===== src/rtl/sha_sched_pkg.sv =====
// Shared state type, widths and nonce-space helper for sha_batch_scheduler.
// The SHA_SCHED_PERF_CNT_EN build option only changes the top module.
package sha_sched_pkg;

  localparam int NONCE_W = 32;
  localparam int EXT_W   = NONCE_W + 1;

  typedef enum logic [2:0] {
    IDLE,
    LAUNCH,
    WAIT,
    SCAN,
    ADVANCE,
    FINISH
  } sched_state_t;

  // True when a further full batch after base would run past 2^32-1.
  function automatic logic nonceExhausted(
    input logic [NONCE_W-1:0] base,
    input int unsigned        lanes
  );
    logic [EXT_W-1:0] lastNext;
    lastNext = {1'b0, base} + EXT_W'(2 * lanes - 1);
    return lastNext > {1'b0, {NONCE_W{1'b1}}};
  endfunction

endpackage


===== src/rtl/lane_done_tracker.sv =====
// Sticky per-lane completion mask for one batch of SHA lanes.
// all_done includes completions arriving in the current cycle.
module lane_done_tracker
  import sha_sched_pkg::*;
#(
  parameter int NUM_LANES = 10
) (
  input  logic                 clk,
  input  logic                 rst,
  input  logic                 clear,
  input  logic                 en,
  input  logic [NUM_LANES-1:0] lane_done,
  output logic                 all_done
);

  logic [NUM_LANES-1:0] mask;

  always_ff @(posedge clk or posedge rst) begin
    if (rst) begin
      mask <= '0;
    end else if (clear) begin
      mask <= '0;
    end else if (en) begin
      mask <= mask | lane_done;
    end
  end

  assign all_done = &(mask | lane_done);

endmodule


===== src/rtl/sha_batch_scheduler.sv =====
// Batch sequencer for parallel SHA lanes: launch, wait, scan, advance.
// Define SHA_SCHED_PERF_CNT_EN to add the 48-bit hash_count port.
module sha_batch_scheduler
  import sha_sched_pkg::*;
#(
  parameter int           NUM_LANES      = 10,
  parameter int           LANE_W         = 4,
  parameter logic [31:0]  NONCE_START    = 32'h0,
  parameter int           TIMEOUT_CYCLES = 4096
) (
  input  logic                 clk,
  input  logic                 rst,
  input  logic                 start,
  input  logic                 abort,
  input  logic [NUM_LANES-1:0] lane_done,
  input  logic                 lane_hit,
  output logic [NUM_LANES-1:0] lane_begin,
  output logic [LANE_W-1:0]    lane_sel,
  output logic [NONCE_W-1:0]   nonce_base,
  output logic                 busy,
  output logic                 done,
  output logic                 found,
  output logic                 error,
  output logic [NONCE_W-1:0]   found_nonce
`ifdef SHA_SCHED_PERF_CNT_EN
  ,
  output logic [47:0]          hash_count
`endif
);

  localparam int WDOG_W = $clog2(TIMEOUT_CYCLES + NUM_LANES + 1);
  localparam int LIDX_W = $clog2(NUM_LANES);

  localparam logic [WDOG_W-1:0] WDOG_LIMIT = WDOG_W'(TIMEOUT_CYCLES);
  localparam logic [LANE_W-1:0] LAST_LANE = LANE_W'(NUM_LANES - 1);
  localparam logic [LIDX_W-1:0] LAST_LAUNCH = LIDX_W'(NUM_LANES - 1);
  localparam logic [NUM_LANES-1:0] LANE_ONE =
    {{(NUM_LANES-1){1'b0}}, 1'b1};

  sched_state_t state, nextState;

  logic [LIDX_W-1:0] launchIdx;
  logic [WDOG_W-1:0] wdog;
  logic allDone;
  logic accept;
  logic tracking;
  logic timedOut;
  logic hitNow;
  logic enterLaunch;

  lane_done_tracker #(
    .NUM_LANES(NUM_LANES)
  ) u_tracker (
    .clk      (clk),
    .rst      (rst),
    .clear    (enterLaunch),
    .en       (tracking),
    .lane_done(lane_done),
    .all_done (allDone)
  );

  always_ff @(posedge clk or posedge rst) begin
    if (rst) begin
      state <= IDLE;
    end else begin
      state <= nextState;
    end
  end

  always_comb begin
    nextState  = state;
    lane_begin = '0;
    accept     = 1'b0;
    tracking   = 1'b0;
    timedOut   = 1'b0;
    hitNow     = 1'b0;
    unique case (state)
      IDLE: begin
        if (start) begin
          accept    = 1'b1;
          nextState = LAUNCH;
        end
      end
      LAUNCH: begin
        tracking   = 1'b1;
        lane_begin = LANE_ONE << launchIdx;
        if (launchIdx == LAST_LAUNCH) begin
          nextState = WAIT;
        end
      end
      WAIT: begin
        tracking = 1'b1;
        // Completion beats a watchdog expiry landing on the same cycle.
        if (allDone) begin
          nextState = SCAN;
        end else if (wdog + 1'b1 >= WDOG_LIMIT) begin
          timedOut  = 1'b1;
          nextState = FINISH;
        end
      end
      SCAN: begin
        if (lane_hit) begin
          hitNow    = 1'b1;
          nextState = FINISH;
        end else if (lane_sel == LAST_LANE) begin
          nextState = ADVANCE;
        end
      end
      ADVANCE: begin
        nextState = nonceExhausted(nonce_base, NUM_LANES) ? FINISH : LAUNCH;
      end
      FINISH: begin
        nextState = IDLE;
      end
      default: begin
        nextState = IDLE;
      end
    endcase
    if (abort) begin
      nextState  = IDLE;
      lane_begin = '0;
      accept     = 1'b0;
      timedOut   = 1'b0;
      hitNow     = 1'b0;
    end
  end

  assign enterLaunch = (nextState == LAUNCH) && (state != LAUNCH);
  assign busy = (state != IDLE);

  always_ff @(posedge clk or posedge rst) begin
    if (rst) begin
      launchIdx   <= '0;
      wdog        <= '0;
      lane_sel    <= '0;
      nonce_base  <= NONCE_START;
      done        <= 1'b0;
      found       <= 1'b0;
      error       <= 1'b0;
      found_nonce <= '0;
    end else begin
      if (state == LAUNCH && nextState == LAUNCH) begin
        launchIdx <= launchIdx + 1'b1;
      end else begin
        launchIdx <= '0;
      end

      if (enterLaunch) begin
        wdog <= '0;
      end else if (tracking) begin
        wdog <= wdog + 1'b1;
      end

      if (state == SCAN && nextState == SCAN) begin
        lane_sel <= lane_sel + 1'b1;
      end else begin
        lane_sel <= '0;
      end

      if (accept) begin
        nonce_base <= NONCE_START;
      end else if (state == ADVANCE && nextState == LAUNCH) begin
        nonce_base <= nonce_base + NONCE_W'(NUM_LANES);
      end

      if (abort || accept) begin
        done        <= 1'b0;
        found       <= 1'b0;
        error       <= 1'b0;
        found_nonce <= '0;
      end else if (nextState == FINISH) begin
        done  <= 1'b1;
        found <= hitNow;
        error <= timedOut;
        if (hitNow) begin
          found_nonce <= nonce_base
            + {{(NONCE_W-LANE_W){1'b0}}, lane_sel};
        end
      end
    end
  end

`ifdef SHA_SCHED_PERF_CNT_EN
  always_ff @(posedge clk or posedge rst) begin
    if (rst) begin
      hash_count <= '0;
    end else if (accept) begin
      hash_count <= '0;
    end else if (state == SCAN && !(&hash_count)) begin
      hash_count <= hash_count + 1'b1;
    end
  end
`endif

endmodule


===== config.mk =====
export PLATFORM = asap7
export DESIGN_NAME = sha_batch_scheduler
export DESIGN_NICKNAME = d
export VERILOG_FILES = /design/src/rtl/sha_sched_pkg.sv /design/src/rtl/lane_done_tracker.sv /design/src/rtl/sha_batch_scheduler.sv
export SDC_FILE = /design/constraint.sdc
export NUM_CORES = 1
export LEC_CHECK = 0
export BUFFER_PORTS_ARGS = -buffer_cell BUFx2_ASAP7_75t_R
export CAP_MARGIN = 40
export CORE_MARGIN = 1
export CORE_UTILIZATION = 40
export CORNER = BC
export DETAILED_ROUTE_END_ITERATION = 16
export HOLD_SLACK_MARGIN = 10.0
export PLACE_DENSITY_LB_ADDON = 0.05
export REMOVE_ABC_BUFFERS = 1
export SYNTH_ARGS = -nofsm -noshare
export SYNTH_HDL_FRONTEND = slang
export SYNTH_SLANG_ARGS = --single-unit

===== constraint.sdc =====
# times in ps, capacitances in fF
create_clock -name clk -period 340 [get_ports clk]
set_clock_uncertainty 5 [all_clocks]
set_input_delay 68 -clock clk [delete_from_list [all_inputs] [get_ports clk]]
set_output_delay 68 -clock clk [all_outputs]
set_load 1 [all_outputs]

==> results of run 1 <==
[worst max-delay path by stage]
stage / start / endpoint / cells after the start
floorplan: nonce_base[18] / nonce_base[10] / 7
global placement: nonce_base[16] / nonce_base[19] / 8
detailed placement: nonce_base[16] / nonce_base[17] / 8
CTS: state[0] / lane_begin[6] / 6
global route: state[0] / lane_begin[6] / 6
finish: state[0] / lane_begin[6] / 6
[synth_stat cells]
| library cell | number |
|---|---|
| AND4x1 | 2 |
| OR5x1 | 7 |
| BUFx2 | 27 |
| XOR2x2 | 3 |
| AOI211x1 | 5 |
| AO211x2 | 1 |
| AO221x1 | 1 |
| OR3x1 | 34 |
| XNOR2x2 | 17 |
| AND2x4 | 1 |
| DFFASRHQNx1 | 100 |
| XNOR2x1 | 2 |
| MAJx2 | 1 |
| AO22x2 | 1 |
| OAI21x1 | 29 |
| OR4x1 | 17 |
| INVx1 | 101 |
| BUFx3 | 4 |
| NAND3x2 | 1 |
| TIEHIx1 | 1 |
| AO31x2 | 1 |
| FAx1 | 1 |
| AOI21x1 | 21 |
| AO32x1 | 12 |
| OR2x2 | 26 |
| AO21x1 | 45 |
| AO22x1 | 12 |
| AND5x1 | 8 |
| OA21x2 | 19 |
| NOR3x1 | 3 |
| AND3x2 | 2 |
| AND3x1 | 32 |
| NAND2x1 | 10 |
| OAI22x1 | 1 |
| AOI221x1 | 2 |
| BUFx4f | 1 |
| BUFx6f | 4 |
| AND2x2 | 29 |
| OA211x2 | 23 |
| TIELOx1 | 1 |
| NOR2x1 | 14 |
[where the power goes]
group / total [mW] / internal (mW) / leakage [nW] / switching (mW)
registers: 0.339 / 0.302 / 10.2 / 0.0365
clock network: 0.260 / 0.109 / 1.32 / 0.151
logic: 0.183 / 0.0831 / 39.0 / 0.100
[cell usage in the layout (no fill, tap or decap), types with 3 or more instances in the layout]
cell type      n
INVx1        100
DFFASRHQNx1  100
TIEHIx1      100
BUFx2         97
AO21x1        45
OR3x1         34
AND3x1        32
AND2x2        29
OAI21x1       29
OR2x2         26
OA211x2       23
AOI21x1       21
OA21x2        19
OR4x1         17
XNOR2x2       17
BUFx3         15
NOR2x1        14
AO32x1        12
AO22x1        12
NAND2x1       10
BUFx4          9
AND5x1         8
OR5x1          7
AOI211x1       5
NOR3x1         3
XOR2x2         3
[final cells by class]
cell class                      instances  area, um^2
Timing Repair Buffer                  112       8.529
Tie cell                              101       4.418
Fill cell                            1174       112.3
Clock buffer                           13       1.473
Sequential cell                       100       37.91
Tap cell                              108       3.149
Clock inverter                          3      0.2333
Inverter                              101       4.432
Multi-Input combinational cell        383       40.94
[cell families after synthesis]
family / Yosys count
AND/OR/NAND/NOR: 186
flip-flops: 100
buffers and inverters: 137
AO/OA/AOI/OAI: 173
other: 2
XOR/XNOR: 22
adder cells (fa/ha/maj): 2
[state kept, by name, summed over array words and instances, names as in the netlist]
signal	count
u_tracker.mask	10
launchIdx	4
error	1
found	1
found_nonce	32
nonce_base	31
wdog	13
state	3
done	1
lane_sel	4
[per-layer routing]
metal | up-vias | routed length [um]
M7 | - | 0
M6 | 0 | 0
M5 | 0 | 52
M4 | 60 | 137
M3 | 321 | 1008
M2 | 3704 | 764
M1 | 2397 | -
==> impl_results.md, run 1 <==
- Status: complete, no violations
- Worst min-delay path startpoint: abort
- Final Util: 0.4738
- Final net count: 824
- Crit path max fanout: 8
- Die area: 278.7 um^2
- Adder-Cell Fraction of Synth Area: 0.003883
- Number of global-route vias before repair: 6,061
- DR WL/cell: 2.131 um
- Die Width: 16.69 um
- Num CTS Buffers: 9
- Kind of critical path: register to output port
- CP Capture Type: output port
- Power per cell area: 7736 nW/um^2
- Post-route cell area: 101.1 um^2
- Starting Density: 0.4048
- RSZ-0062 raised after global routing: false
- Library cells used by synthesis: 41
- Flops & latches, synth: 100
- Synth warn: 1
- R2R Setup Slk: 26 ps
- CP delay by family, top: simple AND/OR/NAND/NOR gates
- Compound-Gate Fraction of Synth Area: 0.2264
- Fmax: 3072 MHz
- Crit-path cells: INVx1 > AND3x1 > AND2x2 > AND3x1 > AND3x1 > BUFx2
- WL final: 1963 um
- Placed inst area: 99.38 um^2
- CTS clk-pin slew, worst paths: 21 ps
- Post-DP HPWL: 1464 um
- Ant diodes: 0
- Min Clock Period, post-route: 325.5 ps
- CP arrival: 253 ps
- M4 usage: 0.01941
- Worst setup SP type: register
- Core area: 213.4 um^2
- Synth area leaders: DFFASRHQNx1 (44%), INVx1 (5.1%), AO21x1 (4.6%)
- Final hold violations: 0
- Most Frequent Cell on Critical Path: AND3x1
- Worst-Margin Slew: 121.5 ps
- Slew HR: 0.6202
- Final Non-Filler Cells: 921
- PortBufs: 95
- Global Route Usage Sum: 0.08602
- Hold path depth: 2
- Post-CTS setup repair buffer count: 0
- Vias per Instance: 7.038
- Area delta synth->final: 17.03%
- Max-cap viol count: 0
- Clock root cell: BUFx4
- Total global routing overflow: 0
- FF-to-FF Start: nonce_base[16]
- Largest net degree at the start of global routing: 38
- H-tree Lvls: 3
- Max Slew Vio Count: 0
- Drt drc: 0
- Drt first-iter violations: 159
- Top Usage Layer GRT: M2
- Reg2reg end: nonce_base[17]
- Worst hold path class: primary input to register
- Worst Path Required: 267 ps
- Buf/Inv on CP: 2
- Share of post-route cells with drive strength above 1: 0.3124
- Drt pass-1 iters: 4
- Hold buffers post-CTS: 0
- Worst skew pair latency: 50 ps
- # resized after CTS: 0
- Final Hold Slack: 30.15 ps
- Syn Std Cell Area: 86.37 um^2
- Tcrit/Tclk final: 0.9575
- GRT M2 Usage: 0.1960
- Post-DRT Antenna Nets: 0
- Largest family of logic cells by synthesized area: compound AO/OA/AOI/OAI gates
- CTS tree: built
- Worst reg-to-reg path cell count: 8
- CTS Sinks: 100
- Global-route track usage on M3: 0.1804
- Post-Synthesis Cells: 622
- Final WS setup: 14.47 ps
- Placed Cells incl. Taps: 905
- First-pass GRT wire length: 3128 um
- Xor/xnor cell area share of the yosys netlist: 0.04119
- Setup_tns: 0 ps
- Mean Syn Cell Area: 0.1389 um^2
- Final Setup Violations: 0
- Leading area contributor after synthesis: DFFASRHQNx1
- Maximum vdd drop: 2.516 mV
- GPL Wtd Cong: 0.5556
- Hold EP: error
- Slowest cell on the critical path: DFFASRHQNx1
- Sequential cell area fraction in the yosys report: 0.4389
- Die H: 16.69 um
- Largest stage delay on the critical path: 62 ps
- Pre-CTS WS: 33.11 ps
- Post-synth top area share: 0.4389
- Simple-gate share of the synthesized area: 0.2026
- Via count: 6,482
- Leak: 50.50 nW
- FP Rows: 54
- Top Ports: 97
- Clock tree buffer depth: 2
- Final Total Pwr: 0.7820 mW
Note: power is estimated with default switching activity, not from simulation.
==> run 2, diff against run 1 <==
- CORE_UTILIZATION: 40 -> 45
==> impl_results.md, run 2 (synthesis results as in run 1) <==
- Status: complete, no violations
- First-pass GRT wire length: 2984 um (-4.6%)
- WL final: 1899 um (-3.3%)
- CTS clk-pin slew, worst paths: 21 ps (about the same)
- Worst hold path class: primary input to async pin
- Clock tree buffer depth: 2 (unchanged)
- Most Frequent Cell on Critical Path: AND3x1
- Post-DP HPWL: 1402 um (-4.3%)
- Top Usage Layer GRT: M2
- RSZ-0062 raised after global routing: false
- Worst-Margin Slew: 101.2 ps (-20.33 ps)
- Slowest cell on the critical path: DFFASRHQNx1
- Die H: 15.85 um (-5.0%)
- DR WL/cell: 2.073 um (-2.7%)
- FP Rows: 51 (-5.6%)
- Biggest register: found_nonce
- Final net count: 825 (+0.12%)
- Largest net degree at the start of global routing: 62 (+63%)
- Global Route Usage Sum: 0.09357 (+0.007553)
- Final Total Pwr: 0.8382 mW (+7.2%)
- Leak: 51.36 nW (+1.7%)
- Die area: 251.3 um^2 (-9.8%)
- Core area: 190.4 um^2 (-11%)
- Worst Path Required: 267 ps (about the same)
- Max-cap viol count: 0 (unchanged)
- Drt pass-1 iters: 4 (unchanged)
- M4 routed WL: 138 um (+0.73%)
- Worst setup SP type: register
- Via count: 6,428 (-0.83%)
- Post-DRT Antenna Nets: 0 (unchanged)
- CP arrival: 247 ps (-5 ps)
- Min Clock Period, post-route: 320.3 ps (-5.184 ps)
- Worst skew pair latency: 50 ps (about the same)
- Tcrit/Tclk final: 0.9422 (-0.01525)
- M4 usage: 0.02131 (+0.001902)
- Setup_tns: 0 ps (unchanged)
- Final hold violations: 0 (unchanged)
- Post-CTS setup repair buffer count: 0 (unchanged)
- Max Slew Vio Count: 0 (unchanged)
- Kind of critical path: register to output port
- Fmax: 3122 MHz (+1.6%)
- Num CTS Buffers: 9 (unchanged)
- PortBufs: 95 (unchanged)
- Global-route track usage on M3: 0.1902 (+0.009798)
- CTS Sinks: 100 (unchanged)
- Total global routing overflow: 0 (unchanged)
- H-tree Lvls: 3 (unchanged)
- Crit-path cells: INVx1 > AND3x1 > AND2x2 > AND3x1 > AND3x1 > BUFx2
- Filler instances: 1,085 (-7.6%)
- Power per cell area: 8253 nW/um^2 (+6.7%)
- Die Width: 15.85 um (-5.0%)
- Area delta synth->final: 17.59%
- Drt drc: 0 (unchanged)
- M2 wire length: 752 um (-1.6%)
- Flip-flop and latch area: 37.91 um^2 (unchanged)
- GPL Wtd Cong: 0.5639 (+1.5%)
- M3 wire length: 948 um (-6.0%)
- Final Setup Violations: 0 (unchanged)
- Number of global-route vias before repair: 5,822 (-3.9%)
- Maximum vdd drop: 3.109 mV (+24%)
- Hold buffers post-CTS: 0 (unchanged)
- Largest stage delay on the critical path: 61 ps (about the same)
- Clock root cell: BUFx4
- Final WS setup: 19.65 ps (+5.184 ps)
- CTS tree: built
- Starting Density: 0.4537 (+0.04893)
- Vias per Instance: 7.017 (-0.29%)
- Pre-CTS WS: 30.23 ps (-2.874 ps)
- Drt first-iter violations: 132 (-17%)
- Max reg flops: 32 (unchanged)
- Biggest regs: found_nonce (32), nonce_base (31), wdog (13)
- Ant diodes: 0 (unchanged)
- Crit path max fanout: 8 (unchanged)
- Area of the multi-input gates: 40.94 um^2 (unchanged)
- # resized after CTS: 0 (unchanged)
- CP Capture Type: output port
- Slew HR: 0.6837 (+0.06352)
- Most frequent cells in the layout: INVx1 (100), DFFASRHQNx1 (100), TIEHIx1 (100)
- Share of post-route cells with drive strength above 1: 0.3133 (+0.0008447)
- Top Ports: 97 (unchanged)
- GRT M2 Usage: 0.2191 (+0.02319)
-- run 2: cell types whose count changed in the layout (fill, tap and decap cells not counted), sizes merged --
cell	delta
INV	-2
BUF	+3
-- run 2: report_power, final --
part / leakage, nW / total [mW] / internal [mW] / switching (mW)
logic: 39.2 / 0.183 / 0.0826 / 0.100
clock network: 1.95 / 0.317 / 0.170 / 0.147
registers: 10.2 / 0.338 / 0.302 / 0.0360
-- run 2: worst paths after layout --
| kind | to | start | depth (start not counted) | slack, ps |
|---|---|---|---|---|
| worst max register to register | nonce_base[30] | nonce_base[16] | 8 | 24 |
| worst max-delay path | lane_begin[5] | state[0] | 6 | 20 |
| max in group asynchronous | nonce_base[3] | rst | 3 | 239 |
| min in group clk | error | abort | 2 | 29 |
| worst min register to register | found | found | 1 | 33 |
| worst min-delay path | found_nonce[11] | rst | 2 | 22 |
-- run 2: routing by layer --
layer,vias to the layer above,part of all wire
M2,3616,0.40
M7,-,0
M3,343,0.50
M4,69,0.073
M1,2400,-
M6,0,0
M5,0,0.032
-- run 2: worst max-delay path, delay by kind of cell (launching register included) --
family,cells,cell delay (ps)
simple gates,4,103
flops,1,61
buf+inv,2,33
-- run 2: final cells by class --
class	instances	share of cell area
clock inverters	1	0.0007178
clock buffers	15	0.02168
repair buffers	113	0.08484
multi-input cells	383	0.4031
tie cells	101	0.04350
well taps	102	0.02929
inverters	101	0.04364
flip-flops and latches	100	0.3732
-- run 2: stage by stage --
step	area (um^2)	std cells	util	hold slack, ps
after floorplan	87.68	685	-	31.87
after global placement	99.29	900	0.5216	33.16
after detailed placement	99.29	900	0.5216	33.36
after CTS	101.6	916	0.5335	20.64
after global routing	101.6	916	0.5335	18.35
final	101.6	916	0.5335	21.99
==> run 3, diff against run 2 <==
- CORE_ASPECT_RATIO: not set -> 1.2
==> impl_results.md, run 3 (synthesis results as in run 1) <==
- Status: complete, no violations
- Fmax: 3099 MHz (-0.72%)
- Final Hold Slack: 29.08 ps (+7.088 ps)
- Setup_tns: 0 ps (unchanged)
- Slew HR: 0.5591 (-0.1246)
- Largest net degree at the start of global routing: 43 (-31%)
- H-tree Lvls: 3 (unchanged)
- Clock tree buffer depth: 2 (unchanged)
- Placed Cells incl. Taps: 913 (+1.4%)
- Share of post-route cells with drive strength above 1: 0.3175 (+0.004193)
- Crit-path cells: OR4x1 > OR5x1 > OR5x1 > AND2x4 > NAND3x2 > BUFx3 > OR3x1 > AND3x1
- Kind of critical path: register to register
- Post-DP HPWL: 1432 um (+2.1%)
- Largest stage delay on the critical path: 53 ps (-7 ps)
- Filler instances: 1,050 (-3.2%)
- Final Total Pwr: 0.8297 mW (-1.0%)
- Power per cell area: 8126 nW/um^2 (-1.5%)
- Num CTS Buffers: 9 (unchanged)
- Crit path max fanout: 20 (+12)
- Die H: 17.18 um (+8.3%)
- First-pass GRT wire length: 3028 um (+1.5%)
- Most frequent cells in the layout: INVx1 (100), DFFASRHQNx1 (100), TIEHIx1 (100)
- Final Setup Violations: 0 (unchanged)
- Max reg flops: 32 (unchanged)
- CTS tree: built
- DR top layer: M5
- Max Slew Vio Count: 0 (unchanged)
- Drt first-iter violations: 155 (+17%)
- Vias per Instance: 6.967 (-0.72%)
- Worst-Margin Slew: 141.1 ps (+39.87 ps)
- Hold buffers post-CTS: 0 (unchanged)
- Core area: 186.8 um^2 (-1.8%)
- Clock root cell: BUFx4
- DR WL/cell: 2.052 um (-1.0%)
- Worst skew pair latency: 51 ps (about the same)
- GPL Wtd Cong: 0.5750 (+2.0%)
- CTS Sinks: 100 (unchanged)
- Final net count: 830 (+0.61%)
- Final hold violations: 0 (unchanged)
- Starting Density: 0.4623 (+0.008531)
- Max-cap viol count: 0 (unchanged)
- # resized after CTS: 0 (unchanged)
- Drt pass-1 iters: 3 (-1)
- M2 wire length: 697 um (-7.3%)
- Die area: 251.6 um^2 (about the same)
- Post-CTS setup repair buffer count: 0 (unchanged)
- Tcrit/Tclk final: 0.9490 (+0.006816)
- Number of global-route vias before repair: 6,132 (+5.3%)
- RSZ-0062 raised after global routing: false
- Die Width: 14.65 um (-7.6%)
- Min Clock Period, post-route: 322.7 ps (+2.317 ps)
- Via count: 6,472 (+0.68%)
- Final Util: 0.5465 (+0.01292)
- Slowest cell on the critical path: DFFASRHQNx1
- M4 routed WL: 144 um (+4.3%)
- Final Non-Filler Cells: 929 (+1.4%)
- Top Ports: 97 (unchanged)
- M3 wire length: 1019 um (+7.5%)
- Area delta synth->final: 18.21%
- FP Rows: 55 (+7.8%)
- Maximum vdd drop: 3.131 mV (+0.70%)
- Total global routing overflow: 0 (unchanged)
- Worst hold path class: primary input to register
- Most Frequent Cell on Critical Path: OR5x1
- WL final: 1906 um (+0.37%)
- Ant diodes: 0 (unchanged)
- Global Route Usage Sum: 0.09286 (-0.0007099)
- Leak: 51.93 nW (+1.1%)
- CP arrival: 354 ps (+107 ps)
- Biggest register: found_nonce
- Post-DRT Antenna Nets: 0 (unchanged)
- CP Capture Type: register
- Drt drc: 0 (unchanged)
- PortBufs: 95 (unchanged)
- Biggest regs: found_nonce (32), nonce_base (31), wdog (13)
- CTS clk-pin slew, worst paths: 21 ps (about the same)
- Worst setup SP type: register
- Worst Path Required: 371 ps (+104 ps)
## run 3: layout make-up
cell class,count,area [um^2],area share
multi-input cells,383,40.94,0.4010
tie cells,101,4.418,0.04327
flip-flops and latches,100,37.91,0.3713
repair buffers,118,9.054,0.08868
clock inverters,1,0.1021,0.0009996
well taps,110,3.208,0.03142
clock buffers,15,2.041,0.01999
inverters,101,4.432,0.04341
## run 3: power by group
part	total, mW	internal (mW)	switching (mW)
clock network	0.306	0.155	0.150
registers	0.334	0.302	0.0317
logic	0.190	0.0850	0.105
total	0.830	0.542	0.287
## run 3: critical path: cells and delay by family (launching register included)
kind                   cells  cell delay [ps]
AND/OR/NAND/NOR            7              213
flip-flops                 1               53
buffers and inverters      1               33
## run 3: metal layers
| metal | vias up | track usage |
|---|---|---|
| M2 | 3657 | 0.1993 |
| M6 | 0 | 0 |
| M3 | 345 | 0.2043 |
| M1 | 2411 | - |
| M4 | 59 | 0.02449 |
| M7 | - | 0 |
| M5 | 0 | 0.02212 |
## run 3: path summary, 6_finish.rpt
check | slack [ps] | cells past startpoint | from | end
worst max register to register | 17 | 8 | nonce_base[17] | nonce_base[30]
worst min-delay path | 29 | 2 | abort | error
worst max-delay path | 17 | 8 | nonce_base[17] | nonce_base[30]
min in group asynchronous | 38 | 2 | rst | nonce_base[11]
max in group asynchronous | 213 | 3 | rst | found_nonce[23]
worst min register to register | 34 | 1 | found | found
## run 3: metrics by stage
| stage | area, um^2 | setup WS (ps) |
|---|---|---|
| final | 102.1 | 17.33 |
| after CTS | 102.1 | 18.51 |
| after global placement | 99.96 | 28.65 |
| after detailed placement | 99.96 | 24.42 |
| after floorplan | 87.68 | 21.99 |
| after global routing | 102.1 | 9.130 |
